File: src/rtl/gpio_btn_led.sv
// gpio_btn_led: word-addressed GPIO slave with LED outputs and debounced active-low buttons.
// Define GPIO_IRQ_EN to build the PEND (W1C) / IRQ_EN registers and the o_irq logic.
module gpio_btn_led #(
  parameter int N_BTN           = 1,
  parameter int N_LED           = 6,
  parameter int DEBOUNCE_CYCLES = 16
) (
  input  logic             clk,
  input  logic             reset,
  input  logic [N_BTN-1:0] i_button,
  input  logic             i_we,
  input  logic             i_re,
  input  logic [3:0]       i_addr,
  input  logic [31:0]      i_wdata,
  output logic [31:0]      o_rdata,
  output logic [N_LED-1:0] o_led,
  output logic             o_irq
);

  localparam int               CNT_W    = $clog2(DEBOUNCE_CYCLES + 1);
  localparam logic [CNT_W-1:0] CNT_LAST = CNT_W'(DEBOUNCE_CYCLES - 1);

  localparam logic [1:0] REG_LED    = 2'd0;
  localparam logic [1:0] REG_BTN    = 2'd1;
  localparam logic [1:0] REG_PEND   = 2'd2;
  localparam logic [1:0] REG_IRQ_EN = 2'd3;

  logic [1:0]       reg_sel;
  logic             wr_led;
  logic [N_LED-1:0] led_out;
  logic [N_BTN-1:0] sync_p0;
  logic [N_BTN-1:0] sync_p1;
  logic [N_BTN-1:0] stable;
  logic [N_BTN-1:0] press;
  logic [N_BTN-1:0] pend;
  logic [N_BTN-1:0] irq_en;
  logic [31:0]      rd_mux;
  logic             unused_bits;

  assign reg_sel     = i_addr[3:2];
  assign wr_led      = i_we && (reg_sel == REG_LED);
  assign unused_bits = ^{i_addr[1:0], i_wdata};

  // Stage p0/p1: two-flop synchroniser, idles at "released"
  always_ff @(posedge clk or negedge reset) begin
    if (!reset) begin
      sync_p0 <= '1;
      sync_p1 <= '1;
    end else begin
      sync_p0 <= i_button;
      sync_p1 <= sync_p0;
    end
  end

  // Debounce: a level is accepted only after DEBOUNCE_CYCLES consecutive differing samples
  for (genvar g = 0; g < N_BTN; g++) begin : g_db
    logic [CNT_W-1:0] cnt;
    logic             stable_r;
    logic             differ;
    logic             accept;

    assign differ    = (sync_p1[g] != stable_r);
    assign accept    = differ && (cnt == CNT_LAST);
    assign press[g]  = accept && stable_r;
    assign stable[g] = stable_r;

    always_ff @(posedge clk or negedge reset) begin
      if (!reset) begin
        cnt      <= '0;
        stable_r <= 1'b1;
      end else if (!differ) begin
        cnt <= '0;
      end else if (accept) begin
        cnt      <= '0;
        stable_r <= sync_p1[g];
      end else begin
        cnt <= cnt + CNT_W'(1);
      end
    end
  end

  always_ff @(posedge clk or negedge reset) begin
    if (!reset) begin
      led_out <= '0;
    end else if (wr_led) begin
      led_out <= i_wdata[N_LED-1:0];
    end
  end

  assign o_led = led_out;

`ifdef GPIO_IRQ_EN
  logic             wr_pend;
  logic             wr_irq_en;
  logic [N_BTN-1:0] w1c_mask;

  assign wr_pend   = i_we && (reg_sel == REG_PEND);
  assign wr_irq_en = i_we && (reg_sel == REG_IRQ_EN);
  assign w1c_mask  = wr_pend ? i_wdata[N_BTN-1:0] : '0;

  // A press landing on the same edge as its W1C keeps the bit set
  always_ff @(posedge clk or negedge reset) begin
    if (!reset) begin
      pend   <= '0;
      irq_en <= '0;
    end else begin
      pend <= (pend & ~w1c_mask) | press;
      if (wr_irq_en) begin
        irq_en <= i_wdata[N_BTN-1:0];
      end
    end
  end

  assign o_irq = |(pend & irq_en);
`else
  logic unused_press;

  assign unused_press = ^press;
  assign pend         = '0;
  assign irq_en       = '0;
  assign o_irq        = 1'b0;
`endif

  always_comb begin
    rd_mux = '0;
    case (reg_sel)
      REG_LED:    rd_mux[N_LED-1:0] = led_out;
      REG_BTN:    rd_mux[N_BTN-1:0] = stable;
      REG_PEND:   rd_mux[N_BTN-1:0] = pend;
      REG_IRQ_EN: rd_mux[N_BTN-1:0] = irq_en;
      default:    rd_mux = '0;
    endcase
  end

  // Read data is sampled from pre-write register state, so read-during-write sees the old value
  always_ff @(posedge clk or negedge reset) begin
    if (!reset) begin
      o_rdata <= '0;
    end else if (i_re) begin
      o_rdata <= rd_mux;
    end
  end

endmodule
File: config.mk
export PLATFORM = asap7
export DESIGN_NAME = gpio_btn_led
export DESIGN_NICKNAME = d
export VERILOG_FILES = /design/src/rtl/gpio_btn_led.sv
export SDC_FILE = /design/constraint.sdc
export NUM_CORES = 1
export LEC_CHECK = 0
export BUFFER_PORTS_ARGS = -buffer_cell BUFx2_ASAP7_75t_R
export CORE_MARGIN = 1
export CORE_UTILIZATION = 45
export CORNER = TC
export DETAILED_ROUTE_END_ITERATION = 10
export GPL_TIMING_DRIVEN = 0
export PLACE_DENSITY = 0.85
export SETUP_SLACK_MARGIN = 10.0
export SLEW_MARGIN = 40
export SYNTH_ARGS = -nofsm -noshare
export SYNTH_HDL_FRONTEND = slang
export SYNTH_SLANG_ARGS = --single-unit
File: constraint.sdc
# times in ps, capacitances in fF
create_clock -name clk -period 390 [get_ports clk]
set_input_delay 58.5 -clock clk [delete_from_list [all_inputs] [get_ports clk]]
set_output_delay 58.5 -clock clk [all_outputs]
set_load 10 [all_outputs]
File: asap7_excerpts/config.mk
# Some lines of asap7/config.mk
# The design's config.mk overrides what is set with ?=.
export DONT_USE_CELLS          = *x1p*_ASAP7* *xp*_ASAP7*
export DONT_USE_CELLS          += SDF* ICG*
export PLACE_DENSITY ?= 0.60
export MIN_ROUTING_LAYER       ?= M2
export MIN_CLK_ROUTING_LAYER   ?= M4
export MAX_ROUTING_LAYER       ?= M7
File: asap7_excerpts/tech.lef
# Some lines of asap7/lef/asap7_tech_1x_201209.lef
LAYER M1
  TYPE ROUTING ;
  DIRECTION VERTICAL ;
  PITCH 0.036 ;
  WIDTH 0.018 ;
END M1
LAYER M2
  TYPE ROUTING ;
  DIRECTION HORIZONTAL ;
  WIDTH 0.018 ;
  PITCH 0.045 0.036 ;
END M2
LAYER M3
  TYPE ROUTING ;
  DIRECTION VERTICAL ;
  PITCH 0.036 ;
  WIDTH 0.018 ;
END M3
LAYER M4
  TYPE ROUTING ;
  DIRECTION HORIZONTAL ;
  PITCH 0.048 ;
  WIDTH 0.024 ;
END M4
LAYER M5
  TYPE ROUTING ;
  DIRECTION VERTICAL ;
  PITCH 0.048 ;
  WIDTH 0.024 ;
END M5
LAYER M6
  TYPE ROUTING ;
  DIRECTION HORIZONTAL ;
  PITCH 0.064 ;
  WIDTH 0.032 ;
END M6
LAYER M7
  TYPE ROUTING ;
  DIRECTION VERTICAL ;
  PITCH 0.064 ;
  WIDTH 0.032 ;
  TYPE ROUTING ;
  DIRECTION VERTICAL ;
END M7
# Some lines of asap7/lef/asap7sc7p5t_28_R_1x_220121a.lef
SITE asap7sc7p5t
  CLASS CORE ;
  SIZE 0.054 BY 0.270 ;
END asap7sc7p5t
File: asap7_excerpts/setRC.tcl
# Some lines of asap7/setRC.tcl
# kohm/um and fF/um, for estimates until the routed wires are extracted.
set_layer_rc -layer M2 -resistance 4.62311E-02 -capacitance 1.84542E-01
set_layer_rc -layer M3 -resistance 3.63251E-02 -capacitance 1.53955E-01
set_layer_rc -layer M4 -resistance 2.03083E-02 -capacitance 1.89434E-01
set_layer_rc -layer M5 -resistance 1.93005E-02 -capacitance 1.71593E-01
set_layer_rc -layer M6 -resistance 1.18619E-02 -capacitance 1.76146E-01
set_layer_rc -layer M7 -resistance 1.25311E-02 -capacitance 1.47030E-01
set_wire_rc -signal -resistance 3.23151E-02 -capacitance 1.73323E-01
set_wire_rc -clock -resistance 5.13971E-02 -capacitance 1.44549E-01
File: asap7_excerpts/cells.lib
/* An excerpt, not the whole library; the values are those that the flow read. It holds, for a
   selection of cell families, the type with the most total area after synthesis of the first run.
   It also covers part of the worst setup path after layout of the first run. Some of that path's
   arcs have their delay table, with only the index points near the path's slews and loads. Further
   tables are examples, with their first few index points only. All files have the units and
   conditions of the first. Other cells, attributes and tables are omitted. */
/* asap7/lib/NLDM/asap7sc7p5t_INVBUF_RVT_TT_nldm_220122.lib.gz */
library (asap7sc7p5t_INVBUF_RVT_TT_nldm_211120) {
  delay_model : table_lookup;
  capacitive_load_unit (1,ff);
  leakage_power_unit : "1pW";
  time_unit : "1ps";
  voltage_unit : "1V";
  input_threshold_pct_fall : 50;
  input_threshold_pct_rise : 50;
  nom_temperature : 25;
  nom_voltage : 0.7;
  output_threshold_pct_fall : 50;
  output_threshold_pct_rise : 50;
  slew_lower_threshold_pct_fall : 10;
  slew_lower_threshold_pct_rise : 10;
  slew_upper_threshold_pct_fall : 90;
  slew_upper_threshold_pct_rise : 90;
  operating_conditions (PVT_0P7V_25C) {
    process : 1;
    temperature : 25;
    voltage : 0.7;
  }
  lu_table_template (delay_template_7x7_x1) {
    variable_1 : input_net_transition;
    variable_2 : total_output_net_capacitance;
  }
  power_lut_template (power_template_7x7_x1) {
    variable_1 : input_transition_time;
    variable_2 : total_output_net_capacitance;
  }
  cell (BUFx2_ASAP7_75t_R) {
    area : 0.0729;
    leakage_power () {
      value : 136.426;
    }
    pin (Y) {
      direction : output;
      function : "A";
      timing () {
        related_pin : "A";
        timing_sense : positive_unate;
        timing_type : combinational;
        cell_rise (delay_template_7x7_x1) {
          index_1 ("20, 40");
          index_2 ("5.76, 11.52");
          values ( \
            "31.5351, 43.0399", \
            "37.1229, 48.6769" \
          );
        }
      }
      internal_power () {
        related_pin : "A";
        rise_power (power_template_7x7_x1) {
          index_1 ("5, 10");
          index_2 ("1.44, 2.88");
          values ( \
            "0.173793, 0.182104", \
            "0.170148, 0.177769" \
          );
        }
      }
    }
    pin (A) {
      direction : input;
      capacitance : 0.534279;
    }
  }
  cell (INVx1_ASAP7_75t_R) {
    area : 0.04374;
    pin (Y) {
      direction : output;
      function : "!A";
      timing () {
        related_pin : "A";
        timing_sense : negative_unate;
        timing_type : combinational;
        cell_rise (delay_template_7x7_x1) {
          index_1 ("10, 20, 40");
          index_2 ("0.72, 1.44, 2.88, 5.76");
          values ( \
            "8.69936, 11.6159, 17.3129, 28.738", \
            "11.5932, 15.2686, 21.1646, 32.4575", \
            "15.6899, 20.6986, 28.2361, 39.9619" \
          );
        }
      }
    }
    pin (A) {
      direction : input;
      capacitance : 0.619928;
    }
  }
}
/* asap7/lib/NLDM/asap7sc7p5t_OA_RVT_TT_nldm_211120.lib.gz */
library (asap7sc7p5t_OA_RVT_TT_nldm_211120) {
  cell (OAI22x1_ASAP7_75t_R) {
    area : 0.1458;
    leakage_power () {
      value : 175.944;
    }
    pin (Y) {
      direction : output;
      function : "(!A1 * !A2) + (!B1 * !B2)";
    }
    pin (A1) {
      direction : input;
      capacitance : 1.07027;
    }
    pin (A2) {
      direction : input;
      capacitance : 1.2082;
    }
    pin (B1) {
      direction : input;
      capacitance : 0.978748;
    }
    pin (B2) {
      direction : input;
      capacitance : 1.12179;
    }
  }
}
/* asap7/lib/NLDM/asap7sc7p5t_SEQ_RVT_TT_nldm_220123.lib */
library (asap7sc7p5t_SEQ_RVT_TT_nldm_220123) {
  lu_table_template (delay_template_7x7) {
    variable_1 : input_net_transition;
    variable_2 : total_output_net_capacitance;
  }
  power_lut_template (passive_power_template_7x1) {
    variable_1 : input_transition_time;
  }
  cell (DFFASRHQNx1_ASAP7_75t_R) {
    area : 0.37908;
    leakage_power () {
      value : 288.555;
    }
    pin (QN) {
      direction : output;
      function : "IQN";
      timing () {
        related_pin : "CLK";
        timing_sense : non_unate;
        timing_type : rising_edge;
        cell_fall (delay_template_7x7) {
          index_1 ("20, 40, 80");
          index_2 ("1.44, 2.88");
          values ( \
            "63.2169, 72.3062", \
            "68.8819, 77.9739", \
            "77.1001, 86.1947" \
          );
        }
      }
    }
    pin (CLK) {
      direction : input;
      capacitance : 0.462899;
      internal_power () {
        when : "(!D * !RESETN * !SETN * !QN)";
        rise_power (passive_power_template_7x1) {
          index_1 ("5, 10, 20");
          values ( \
            "0.267014, 0.264108, 0.259228" \
          );
        }
      }
    }
    pin (D) {
      direction : input;
      capacitance : 0.561679;
    }
    pin (RESETN) {
      direction : input;
      capacitance : 0.73979;
    }
    pin (SETN) {
      direction : input;
      capacitance : 1.07945;
    }
    ff (IQN,IQNN) {
      clear : "!SETN";
      clocked_on : "CLK";
      next_state : "!D";
      preset : "!RESETN";
    }
  }
}
Use of the excerpt's cells after synthesis of the first run:

Cells by type
* DFFASRHQNx1: number 20, area of all instances 7.582 um^2
* BUFx2: number 28, area of all instances 2.041 um^2
* OAI22x1: number 5, area of all instances 0.729 um^2
* INVx1: number 15, area of all instances 0.656 um^2
* types not in the excerpt (14): number 35, area of all instances 3.251 um^2
* all cells: number 103, area of all instances 14.259 um^2

Worst setup path after layout of the first run, arc by arc:

Loads are pin plus wire capacitance. Wire resistance can move a delay away from a plain table lookup.

* kind: reg-to-output
* clock arrival at the launching flip-flop: 47.8 ps

Arcs
* DFFASRHQNx1: timing arc CLK -> QN, transitions rise -> fall, input wire delay 0.0 ps, input transition 36.2 ps, load capacitance 2.17 fF, arc delay 72.4 ps, output arrival 120.2 ps
* INVx1: timing arc A -> Y, transitions fall -> rise, input wire delay 0.1 ps, input transition 33.7 ps, load capacitance 1.49 fF, arc delay 19.2 ps, output arrival 139.5 ps
* BUFx2: timing arc A -> Y, transitions rise -> rise, input wire delay 0.2 ps, input transition 22.1 ps, load capacitance 10.30 fF, arc delay 40.4 ps, output arrival 180.1 ps

* arrival time: 181.5 ps
* data required time: 331.5 ps
* setup slack: 150.0 ps

==> impl_metrics.csv, run 1 <==
group,metric,value,unit
status,run_status,"finished clean",
sta,slew_violations,0,
synthesis,post_synth_inst_count,103,
clock_network,htree_num_levels,1,
route,detail_route.iter0.violations,12,
synthesis,synth_top_area_share,53.2,%
clock_network,clkSlewWorstSetupHoldPaths,36,ps
route,route.vias.total,971,
sta,grt_setup_unrepaired,"no",
worst_setup_path,crit_path_start_kind,"flop",
synthesis,synthesis.area,14.3,um^2
power,power.share.switching,48.4,%
synthesis,synthFlopType,"DFFASRHQNx1_ASAP7_75t_R",
placement,port_buffers,23,
worst_setup_path,timing.reg2reg.setup_slack,195,ps
final_layout,n_antenna_cell,0,
sta,hold_slack,13.9,ps
grt,first_global_vias,983,
synthesis,yosys.cell_types.count,18,
final_layout,final_layout_size_suffix_gt1_share,35.8,%
sta,finalHoldViolCount,0,
final_layout,fill_cells,174,
power,p_leak,0.0130,uW
sta,slew_headroom,72.7,%
clock_network,clock-sinks,20,
synthesis,yosys.cell_count.top_type,"BUFx2_ASAP7_75t_R",
run,cap_violations,0,
sta,fin_setup_tns,0,ps
sta,timing.clock.skew,1.22,ps
clock_network,clock_tree_from_tritoncts,"built",
route,route.m3.wl,111,um
route,m4_wirelength,40,um
grt,grt_remaining_overflow,0,
sta,min_period,240,ps
synthesis,ys_seq_elements,20,
grt,grt_pass1_wl,415,um
final_layout,final_cells,216,
die,die_area,58.2,um^2
die,pin_count,80,
sta,fmax,4170,MHz
sta,setup-violations-final,0,
route,first_pass_iters,2,
min_path,min-delay-path-class,"in -> async",
worst_setup_path,critPathKind,"reg -> out",
power,combPwrFrac,42.6,%
power,seq_power_share,37.5,%
final_layout,final_util,64.7,%
route,wire_per_inst,1.16,um
power,worst_voltage_drop_across_the_vdd_grid,3730,uV
route,remaining_drc_errors,0,
clock_network,cts.repair.resized,0,
grt,pin_count_of_the_biggest_net_entering_global_routing,21,
synthesis,post_synth.cell_area_avg,0.138,um^2
worst_setup_path,critical_path.max_fanout,2,
worst_setup_path,end_kind,"output port",
die,row_count,20,
route,m2Wirelength,74,um
clock_network,root_buffer,"BUFx2_ASAP7_75t_R",
placement,gp_congestion,0.502,
final_layout,area_growth_syn_to_layout,36.3,%
placement,dpl.hpwl,219,um
die,die_width,7.63,um
synthesis,synth_top_area_cell,"DFFASRHQNx1_ASAP7_75t_R",
placement,place_inst,211,
worst_setup_path,timing.critical_path.required,332,ps
clock_network,max-clock-path-buffers,2,
worst_setup_path,critical_path_arrival,181,ps
power,total_power,141,uW
synthesis,seq_area_frac_synth,53.2,%
power,relative_contribution_of_the_clock_network_to_total_power,19.8,%
sta,worst_slew_pin_slew,87.3,ps
synthesis,ys_async_sr_fraction,100,%
final_layout,finalNetCount,218,
die,die-height,7.63,um
worst_setup_path,r2r_cells,3,
worst_setup_path,rr_endpoint,"g_db[0].stable_r$_DFFE_PN1P_",
die,core-area,30.0,um^2
clock_network,cts_bufs_inserted,3,
worst_setup_path,worst_reg2reg_path_startpoint,"g_db[0].cnt[0]$_DFF_PN0_",
power,switching_power,68.3,uW
route,ant_nets,0,
clock_network,clock_latency,48,ps
power,power_density,7260,mW/mm^2
synthesis,yosysWarnings,1,
route,routed_wl,250,um
grt,grt.total_usage,5.54,%
synthesis,yosys-top-cells-count,"28 x BUFx2_ASAP7_75t_R, 20 x DFFASRHQNx1_ASAP7_75t_R, 15 x INVx1_ASAP7_75t_R",
power,intPower,72.8,uW
route,vias_per_cell,4.50,
die,floorplan.initialDensity,47.5,%
sta,min_period_over_period,61.5,%
synthesis,synth_top_cells_by_area,"DFFASRHQNx1_ASAP7_75t_R 53%, BUFx2_ASAP7_75t_R 14%, OAI22x1_ASAP7_75t_R 5.1%, AND3x1_ASAP7_75t_R 4.9%, INVx1_ASAP7_75t_R 4.6%",
## cell type report
cell class | count | area (um^2) | share of cell area (%)
flip-flops and latches | 20 | 7.58 | 39.0
multi-input cells | 38 | 3.89 | 20.0
tie cells | 47 | 2.06 | 10.6
plain buffers | 28 | 2.04 | 10.5
repair buffers | 24 | 1.75 | 9.00
well taps | 40 | 1.17 | 6.00
inverters | 15 | 0.656 | 3.38
clock buffers | 3 | 0.219 | 1.13
clock inverters | 1 | 0.0729 | 0.375
## logic make-up (layout without fill, tap and decap cells)
family,count (synthesis),count (layout),share of synthesized area (%)
XOR/XNOR,2,2,2.25
flip-flops,20,20,53.2
other,2,47,0.613
AND/OR/NAND/NOR,19,19,11.8
AO/OA/AOI/OAI,17,17,13.3
buffers and inverters,43,71,18.9
## how the worst max path moves through the flow
stage | start | cells past startpoint | end
2_1_floorplan | o_led[0]$_DFFE_PN0P_ | 3 | o_rdata[0]$_DFFE_PN0P_
3_3_place_gp | i_addr[2] | 4 | o_rdata[5]$_DFFE_PN0P_
3_5_place_dp | i_addr[2] | 4 | o_rdata[5]$_DFFE_PN0P_
4_1_cts | o_led[4]$_DFFE_PN0P_ | 2 | o_led[4]
5_1_grt | o_led[4]$_DFFE_PN0P_ | 2 | o_led[4]
6_report | o_led[4]$_DFFE_PN0P_ | 2 | o_led[4]
## flip-flops by register name, indices dropped and copies added, names as in the netlist
| signal | cells |
|---|---|
| o_rdata | 6 |
| g_db.cnt | 5 |
| sync_p0 | 1 |
| g_db.stable_r | 1 |
| sync_p1 | 1 |
| o_led | 6 |
## power by group through the flow
stage,combinational [uW],clock (uW),sequential (uW)
after floorplan,50.3,0,53.9
after global placement,59.4,0,54.3
after detailed placement,59.8,0,54.5
after CTS,59.9,28.2,53.0
after global routing,62.1,30.3,53.3
final,60.2,28.0,53.0
## layer usage
layer | part of all wire [%] | vias to the layer above | track usage, %
M1 | - | 396 | -
M2 | 30 | 469 | 10.1
M3 | 44 | 79 | 10.6
M4 | 16 | 27 | 2.90
M5 | 9.6 | 0 | 3.97
M6 | 0 | 0 | 0
M7 | 0 | - | 0
## stage by stage
stage	area [um^2]	setup slack [ps]
4_1_cts	19.4	150
3_3_place_gp	19.1	196
3_5_place_dp	19.1	193
2_1_floorplan	16.2	205
5_1_grt	19.4	143
6_report	19.4	150
## layout by cell type, fill, tap and decap left out
master,synthesis,final
DFFASRHQNx1_ASAP7_75t_R,20,20
AOI21x1_ASAP7_75t_R,1,1
XOR2x2_ASAP7_75t_R,2,2
OR3x1_ASAP7_75t_R,1,1
OA21x2_ASAP7_75t_R,2,2
OA211x2_ASAP7_75t_R,1,1
AND2x2_ASAP7_75t_R,2,2
OR4x1_ASAP7_75t_R,1,1
AND3x1_ASAP7_75t_R,8,8
BUFx2_ASAP7_75t_R,28,55
TIEHIx1_ASAP7_75t_R,1,20
OAI22x1_ASAP7_75t_R,5,5
INVx1_ASAP7_75t_R,15,15
OAI21x1_ASAP7_75t_R,1,1
NOR2x1_ASAP7_75t_R,3,3
INVx3_ASAP7_75t_R,0,1
AO21x1_ASAP7_75t_R,7,7
NAND2x1_ASAP7_75t_R,4,4
TIELOx1_ASAP7_75t_R,1,27
## critical path, stage by stage (launching register included)
cell and delay [ps]:
DFFASRHQNx1_ASAP7_75t_R 72, INVx1_ASAP7_75t_R 19, BUFx2_ASAP7_75t_R 40
## timing repair
action,4_1_cts,5_1_grt
endpoints found under the hold margin,0,1
setup buffers,0,0
hold buffers,0,1
Power figures use the tool's default switching activity.
==> run 2, diff against run 1 <==
Settings changed: CORE_UTILIZATION 45 to 38, PLACE_DENSITY 0.85 to 0.77.
Clock period 390 ps to 195 ps, I/O delays scaled along.
==> impl_metrics.csv, run 2 (same netlist as run 1, synthesis figures left out) <==
group,metric,value,unit
status,run_status,"finished clean",
worst_setup_path,critical_path_depth,2,
final_layout,finalNetCount,239,
worst_setup_path,setup.worst_path.end,"o_led[4]",
die,pin_count,80,
die,die-height,8.13,um
worst_setup_path,crit_path_start_kind,"flop",
grt,grt_remaining_overflow,0,
power,worst_voltage_drop_across_the_vdd_grid,3700,uV
route,route.m3.wl,117,um
worst_setup_path,max_stage_delay,67,ps
die,die_width,8.13,um
sta,setup-violations-final,0,
sta,grt_setup_unrepaired,"yes",
worst_setup_path,crit_path_top_delay_cell,"DFFASRHQNx1_ASAP7_75t_R",
worst_setup_path,cpLargestDelayFamily,"flip-flops",
sta,fin_setup_tns,0,ps
route,ant_nets,0,
worst_setup_path,timing.critical_path.required,166,ps
sta,slew_headroom,73.1,%
worst_setup_path,timing.reg2reg.setup_slack,15,ps
route,m4_wirelength,37,um
sta,slew_violations,0,
final_layout,final_layout_size_suffix_gt1_share,44.9,%
route,vias_per_cell,4.26,
worst_setup_path,critical_path_arrival,158,ps
worst_setup_path,worst_reg2reg_path_startpoint,"g_db[0].cnt[2]$_DFF_PN0_",
route,route.vias.total,1023,
worst_setup_path,critical_path.max_fanout,2,
clock_network,max-clock-path-buffers,2,
die,floorplan.initialDensity,39.7,%
final_layout,final_design_area_no_fill,22.2,um^2
final_layout,area_growth_syn_to_layout,55.8,%
route,m2Wirelength,92,um
route,first_pass_iters,2,
final_layout,n_antenna_cell,0,
power,p_leak,0.0182,uW
sta,finalHoldViolCount,0,
clock_network,clkSlewWorstSetupHoldPaths,30,ps
worst_setup_path,rr_endpoint,"g_db[0].stable_r$_DFFE_PN1P_",
sta,worst_slew_pin_slew,86.1,ps
route,wire_per_inst,1.12,um
die,row_count,22,
clock_network,clock_latency,45,ps
sta,min_period_over_period,96.2,%
die,die_area,66.0,um^2
placement,placed_area,19.2,um^2
worst_setup_path,crit_path_start,"o_led[4]$_DFFE_PN0P_",
placement,port_buffers,23,
die,core-area,35.9,um^2
sta,timing.clock.skew,3.57,ps
route,remaining_drc_errors,0,
worst_setup_path,buffering_stage_count_on_the_worst_path_with_inverters_included,2,
clock_network,htree_num_levels,1,
min_path,min_path_cells,2,
grt,grt.total_usage,5.03,%
clock_network,root_buffer,"BUFx2_ASAP7_75t_R",
min_path,min-delay-path-class,"in -> reg",
final_layout,mostFrequentLayoutCell,"BUFx2_ASAP7_75t_R",
sta,min_period,188,ps
grt,first_global_vias,984,
worst_setup_path,r2r_cells,3,
clock_network,cts_bufs_inserted,3,
clock_network,clock-sinks,20,
placement,gp_congestion,0.515,
route,routed_wl,268,um
route,dr.max_layer_used,"M5",
worst_setup_path,critPathKind,"reg -> out",
worst_setup_path,crit_path_cell_trace,"INVx1, BUFx6f",
worst_setup_path,end_kind,"output port",
run,cap_violations,0,
route,detail_route.iter0.violations,11,
power,power_density,13900,mW/mm^2
grt,grt_pass1_wl,422,um
grt,pin_count_of_the_biggest_net_entering_global_routing,21,
clock_network,clock_tree_from_tritoncts,"built",
sta,fmax,5330,MHz
final_layout,commonest_cells_after_routing_fill_and_taps_aside,"46 x BUFx2_ASAP7_75t_R, 27 x TIELOx1_ASAP7_75t_R, 20 x DFFASRHQNx1_ASAP7_75t_R, 20 x TIEHIx1_ASAP7_75t_R, 18 x BUFx3_ASAP7_75t_R",
placement,dpl.hpwl,221,um
power,total_power,308,uW
## run 2: worst min-delay path by stage
stage                from                      endpoint
2_1_floorplan       reset  g_db[0].stable_r$_DFFE_PN1P_
3_3_place_gp     i_button             sync_p0$_DFF_PN1_
3_5_place_dp     i_button             sync_p0$_DFF_PN1_
4_1_cts        i_wdata[4]          o_led[4]$_DFFE_PN0P_
5_1_grt              i_re        o_rdata[1]$_DFFE_PN0P_
6_report             i_re        o_rdata[3]$_DFFE_PN0P_
## run 2: worst register-to-register path, delay by kind of cell (launching register included)
family / cells / stage delay [ps]
flip-flops: 1 / 71
AND/OR/NAND/NOR: 1 / 53
AO/OA/AOI/OAI: 2 / 42
## run 2: per-layer routing
| layer | vias to the layer above | GRT usage (%) |
|---|---|---|
| M1 | 437 | - |
| M3 | 72 | 8.87 |
| M7 | - | 0 |
| M2 | 495 | 9.52 |
| M6 | 0 | 0 |
| M4 | 19 | 3.06 |
| M5 | 0 | 3.74 |
## run 2: area by class of cell
class | instances | area, um^2
tie cells | 47 | 2.06
multi-input cells | 38 | 3.89
inverters | 15 | 0.729
repair buffers | 45 | 4.42
plain buffers | 28 | 2.04
flip-flops and latches | 20 | 7.58
clock buffers | 3 | 0.219
well taps | 44 | 1.28
fillers | 191 | 13.7
## run 2: power by group
group	leakage, uW	switching [uW]	internal (uW)
combinational	0.0148	98.4	56.5
clock	0.000205	32.5	16.1
sequential	0.00318	7.37	97.3
total	0.0182	138	170
## run 2: stage by stage
stage / std cells / worst slack, ps / hold WS (ps) / util (%)
3_5_place_dp: 215 / 1.01 / 35.0 / 53.4
5_1_grt: 240 / 1.39 / 1.10 / 61.9
2_1_floorplan: 148 / 9.84 / 2.58 / -
6_report: 240 / 7.40 / 4.20 / 61.9
4_1_cts: 234 / 4.64 / 2.21 / 59.3
3_3_place_gp: 215 / 4.22 / 34.6 / 53.4
## run 2: repair_timing
| action | CTS | global route |
|---|---|---|
| setup buffers | 13 | 5 |
| endpoints found under the hold margin | 18 | 1 |
| setup endpoints to repair | 13 | 13 |
| hold buffers | 3 | 1 |
| gates resized for setup | 26 | 14 |
==> run 3, diff against run 2 <==
Settings changed: PLACE_DENSITY 0.77 to 0.74.
==> impl_metrics.csv, run 3 (same netlist as run 1, synthesis figures left out) <==
group,metric,value,unit
status,run_status,"finished clean",
route,m4_wirelength,36,um
clock_network,clkSlewWorstSetupHoldPaths,34,ps
worst_setup_path,buffering_stage_count_on_the_worst_path_with_inverters_included,2,
route,remaining_drc_errors,0,
final_layout,final_cells,240,
placement,dpl.hpwl,216,um
power,switching_power,143,uW
placement,placed_area,19.2,um^2
die,row_count,22,
final_layout,final_design_area_no_fill,22.3,um^2
sta,timing.clock.skew,4.03,ps
grt,first_global_vias,1058,
clock_network,root_buffer,"BUFx2_ASAP7_75t_R",
min_path,min-delay-path-class,"in -> async",
final_layout,finalNetCount,238,
power,intPower,187,uW
clock_network,cts_bufs_inserted,3,
power,seq_power_share,31.9,%
route,wire_per_inst,1.15,um
sta,fin_setup_tns,0,ps
route,first_pass_iters,3,
placement,gp_congestion,0.525,
clock_network,max-clock-path-buffers,2,
final_layout,n_antenna_cell,0,
grt,grt_remaining_overflow,0,
route,vias_per_cell,4.44,
final_layout,final_layout_size_suffix_gt1_share,45.4,%
worst_setup_path,crit_path_top_delay_cell,"DFFASRHQNx1_ASAP7_75t_R",
die,core-area,35.9,um^2
route,routed_wl,275,um
grt,grt.total_usage,5.42,%
clock_network,clock_tree_from_tritoncts,"built",
grt,grt_pass1_wl,461,um
sta,setup_slack,6.65,ps
clock_network,clock_latency,46,ps
worst_setup_path,end_kind,"output port",
sta,finalHoldViolCount,0,
route,route.m3.wl,126,um
placement,detailedPlace.worstSlack,0.360,ps
clock_network,htree_num_levels,1,
worst_setup_path,cpLargestDelayFamily,"flip-flops",
worst_setup_path,max_stage_delay,72,ps
final_layout,commonest_cells_after_routing_fill_and_taps_aside,"46 x BUFx2_ASAP7_75t_R, 27 x TIELOx1_ASAP7_75t_R, 20 x DFFASRHQNx1_ASAP7_75t_R, 20 x TIEHIx1_ASAP7_75t_R, 17 x BUFx3_ASAP7_75t_R",
sta,fmax,5310,MHz
sta,slew_headroom,71.9,%
placement,place_inst,215,
route,m2Wirelength,93,um
power,combPwrFrac,47.1,%
route,route.vias.total,1066,
grt,pin_count_of_the_biggest_net_entering_global_routing,21,
power,relative_contribution_of_the_clock_network_to_total_power,21.0,%
route,detail_route.iter0.violations,10,
clock_network,clock-sinks,20,
power,power_density,14800,mW/mm^2
die,floorplan.initialDensity,39.7,%
worst_setup_path,critical_path_arrival,159,ps
power,worst_voltage_drop_across_the_vdd_grid,4510,uV
sta,slew_violations,0,
final_layout,mostFrequentLayoutCell,"BUFx2_ASAP7_75t_R",
sta,min_period,188,ps
worst_setup_path,timing.critical_path.required,166,ps
placement,port_buffers,23,
final_layout,area_growth_syn_to_layout,56.5,%
route,ant_nets,0,
sta,worst_slew_pin_slew,89.8,ps
worst_setup_path,critical_path.max_fanout,2,
worst_setup_path,critPathKind,"reg -> out",
run,cap_violations,0,
power,p_leak,0.0182,uW
final_layout,fill_cells,204,
die,die_area,66.0,um^2
sta,grt_setup_unrepaired,"yes",
power,power.share.switching,43.3,%
worst_setup_path,crit_path_cell_trace,"INVx2, BUFx6f",
route,dr.max_layer_used,"M5",
die,die_width,8.13,um
worst_setup_path,crit_path_start_kind,"flop",
die,die-height,8.13,um
sta,min_period_over_period,96.6,%
sta,setup-violations-final,0,
sta,hold_slack,0.560,ps
die,pin_count,80,
[run 3: cell count changes in the layout (fill, tap and decap cells not counted)]
cell,change
BUFx3_ASAP7_75t_R,-1
BUFx8_ASAP7_75t_R,+1
INVx1_ASAP7_75t_R,-1
INVx2_ASAP7_75t_R,+1
[run 3: through the flow]
stage	utilization [%]	total power, uW
floorplan	-	209
global placement	53.4	228
detailed placement	53.4	229
CTS	60.9	325
global route	62.1	339
finish	62.1	329
[run 3: cell type report]
class	instances	area [um^2]	share of cell area, %
inverters	15	0.744	3.33
repair buffers	44	4.33	19.4
well taps	44	1.28	5.75
plain buffers	28	2.04	9.14
flip-flops and latches	20	7.58	34.0
multi-input cells	38	3.89	17.4
clock buffers	4	0.394	1.76
tie cells	47	2.06	9.21
[run 3: power by group through the flow]
stage	Sequential, uW	Combinational (uW)	Clock, uW
6_report	105	155	69.3
5_1_grt	106	160	73.5
4_1_cts	105	150	69.6
3_5_place_dp	109	120	0
3_3_place_gp	109	119	0
2_1_floorplan	108	101	0
[run 3: worst reg2reg max path: stages, from the launching register on]
cell and delay, ps:
DFFASRHQNx1_ASAP7_75t_R 71, OR4x1_ASAP7_75t_R 53, OA21x2_ASAP7_75t_R 30, AOI21x1_ASAP7_75t_R 13
[run 3: final timing paths]
| kind | slack [ps] | endpoint | from | cells after the start |
|---|---|---|---|---|
| max | 7 | o_led[3] | o_led[3]$_DFFE_PN0P_ | 2 |
| min | 0.6 | g_db[0].cnt[1]$_DFF_PN0_ | reset | 2 |
| max reg2reg | 15 | g_db[0].stable_r$_DFFE_PN1P_ | g_db[0].cnt[2]$_DFF_PN0_ | 3 |
| min reg2reg | 46 | sync_p1$_DFF_PN1_ | sync_p0$_DFF_PN1_ | 1 |
| max in group asynchronous | 140 | sync_p1$_DFF_PN1_ | reset | 2 |
| min in group clk | 2 | o_rdata[5]$_DFFE_PN0P_ | i_re | 2 |
[run 3: repair_timing]
item,CTS,global route
endpoints found under the setup margin,13,13
hold buffers,4,0
gates resized for setup,38,3
endpoints found under the hold margin,21,0
pin swaps,0,1
setup buffers,13,4
[run 3: per-layer routing]
| layer | global-route usage [%] | vias up |
|---|---|---|
| M1 | - | 436 |
| M3 | 10.5 | 81 |
| M7 | 0 | - |
| M5 | 2.82 | 0 |
| M2 | 10.4 | 529 |
| M4 | 3.06 | 20 |
| M6 | 0 | 0 |
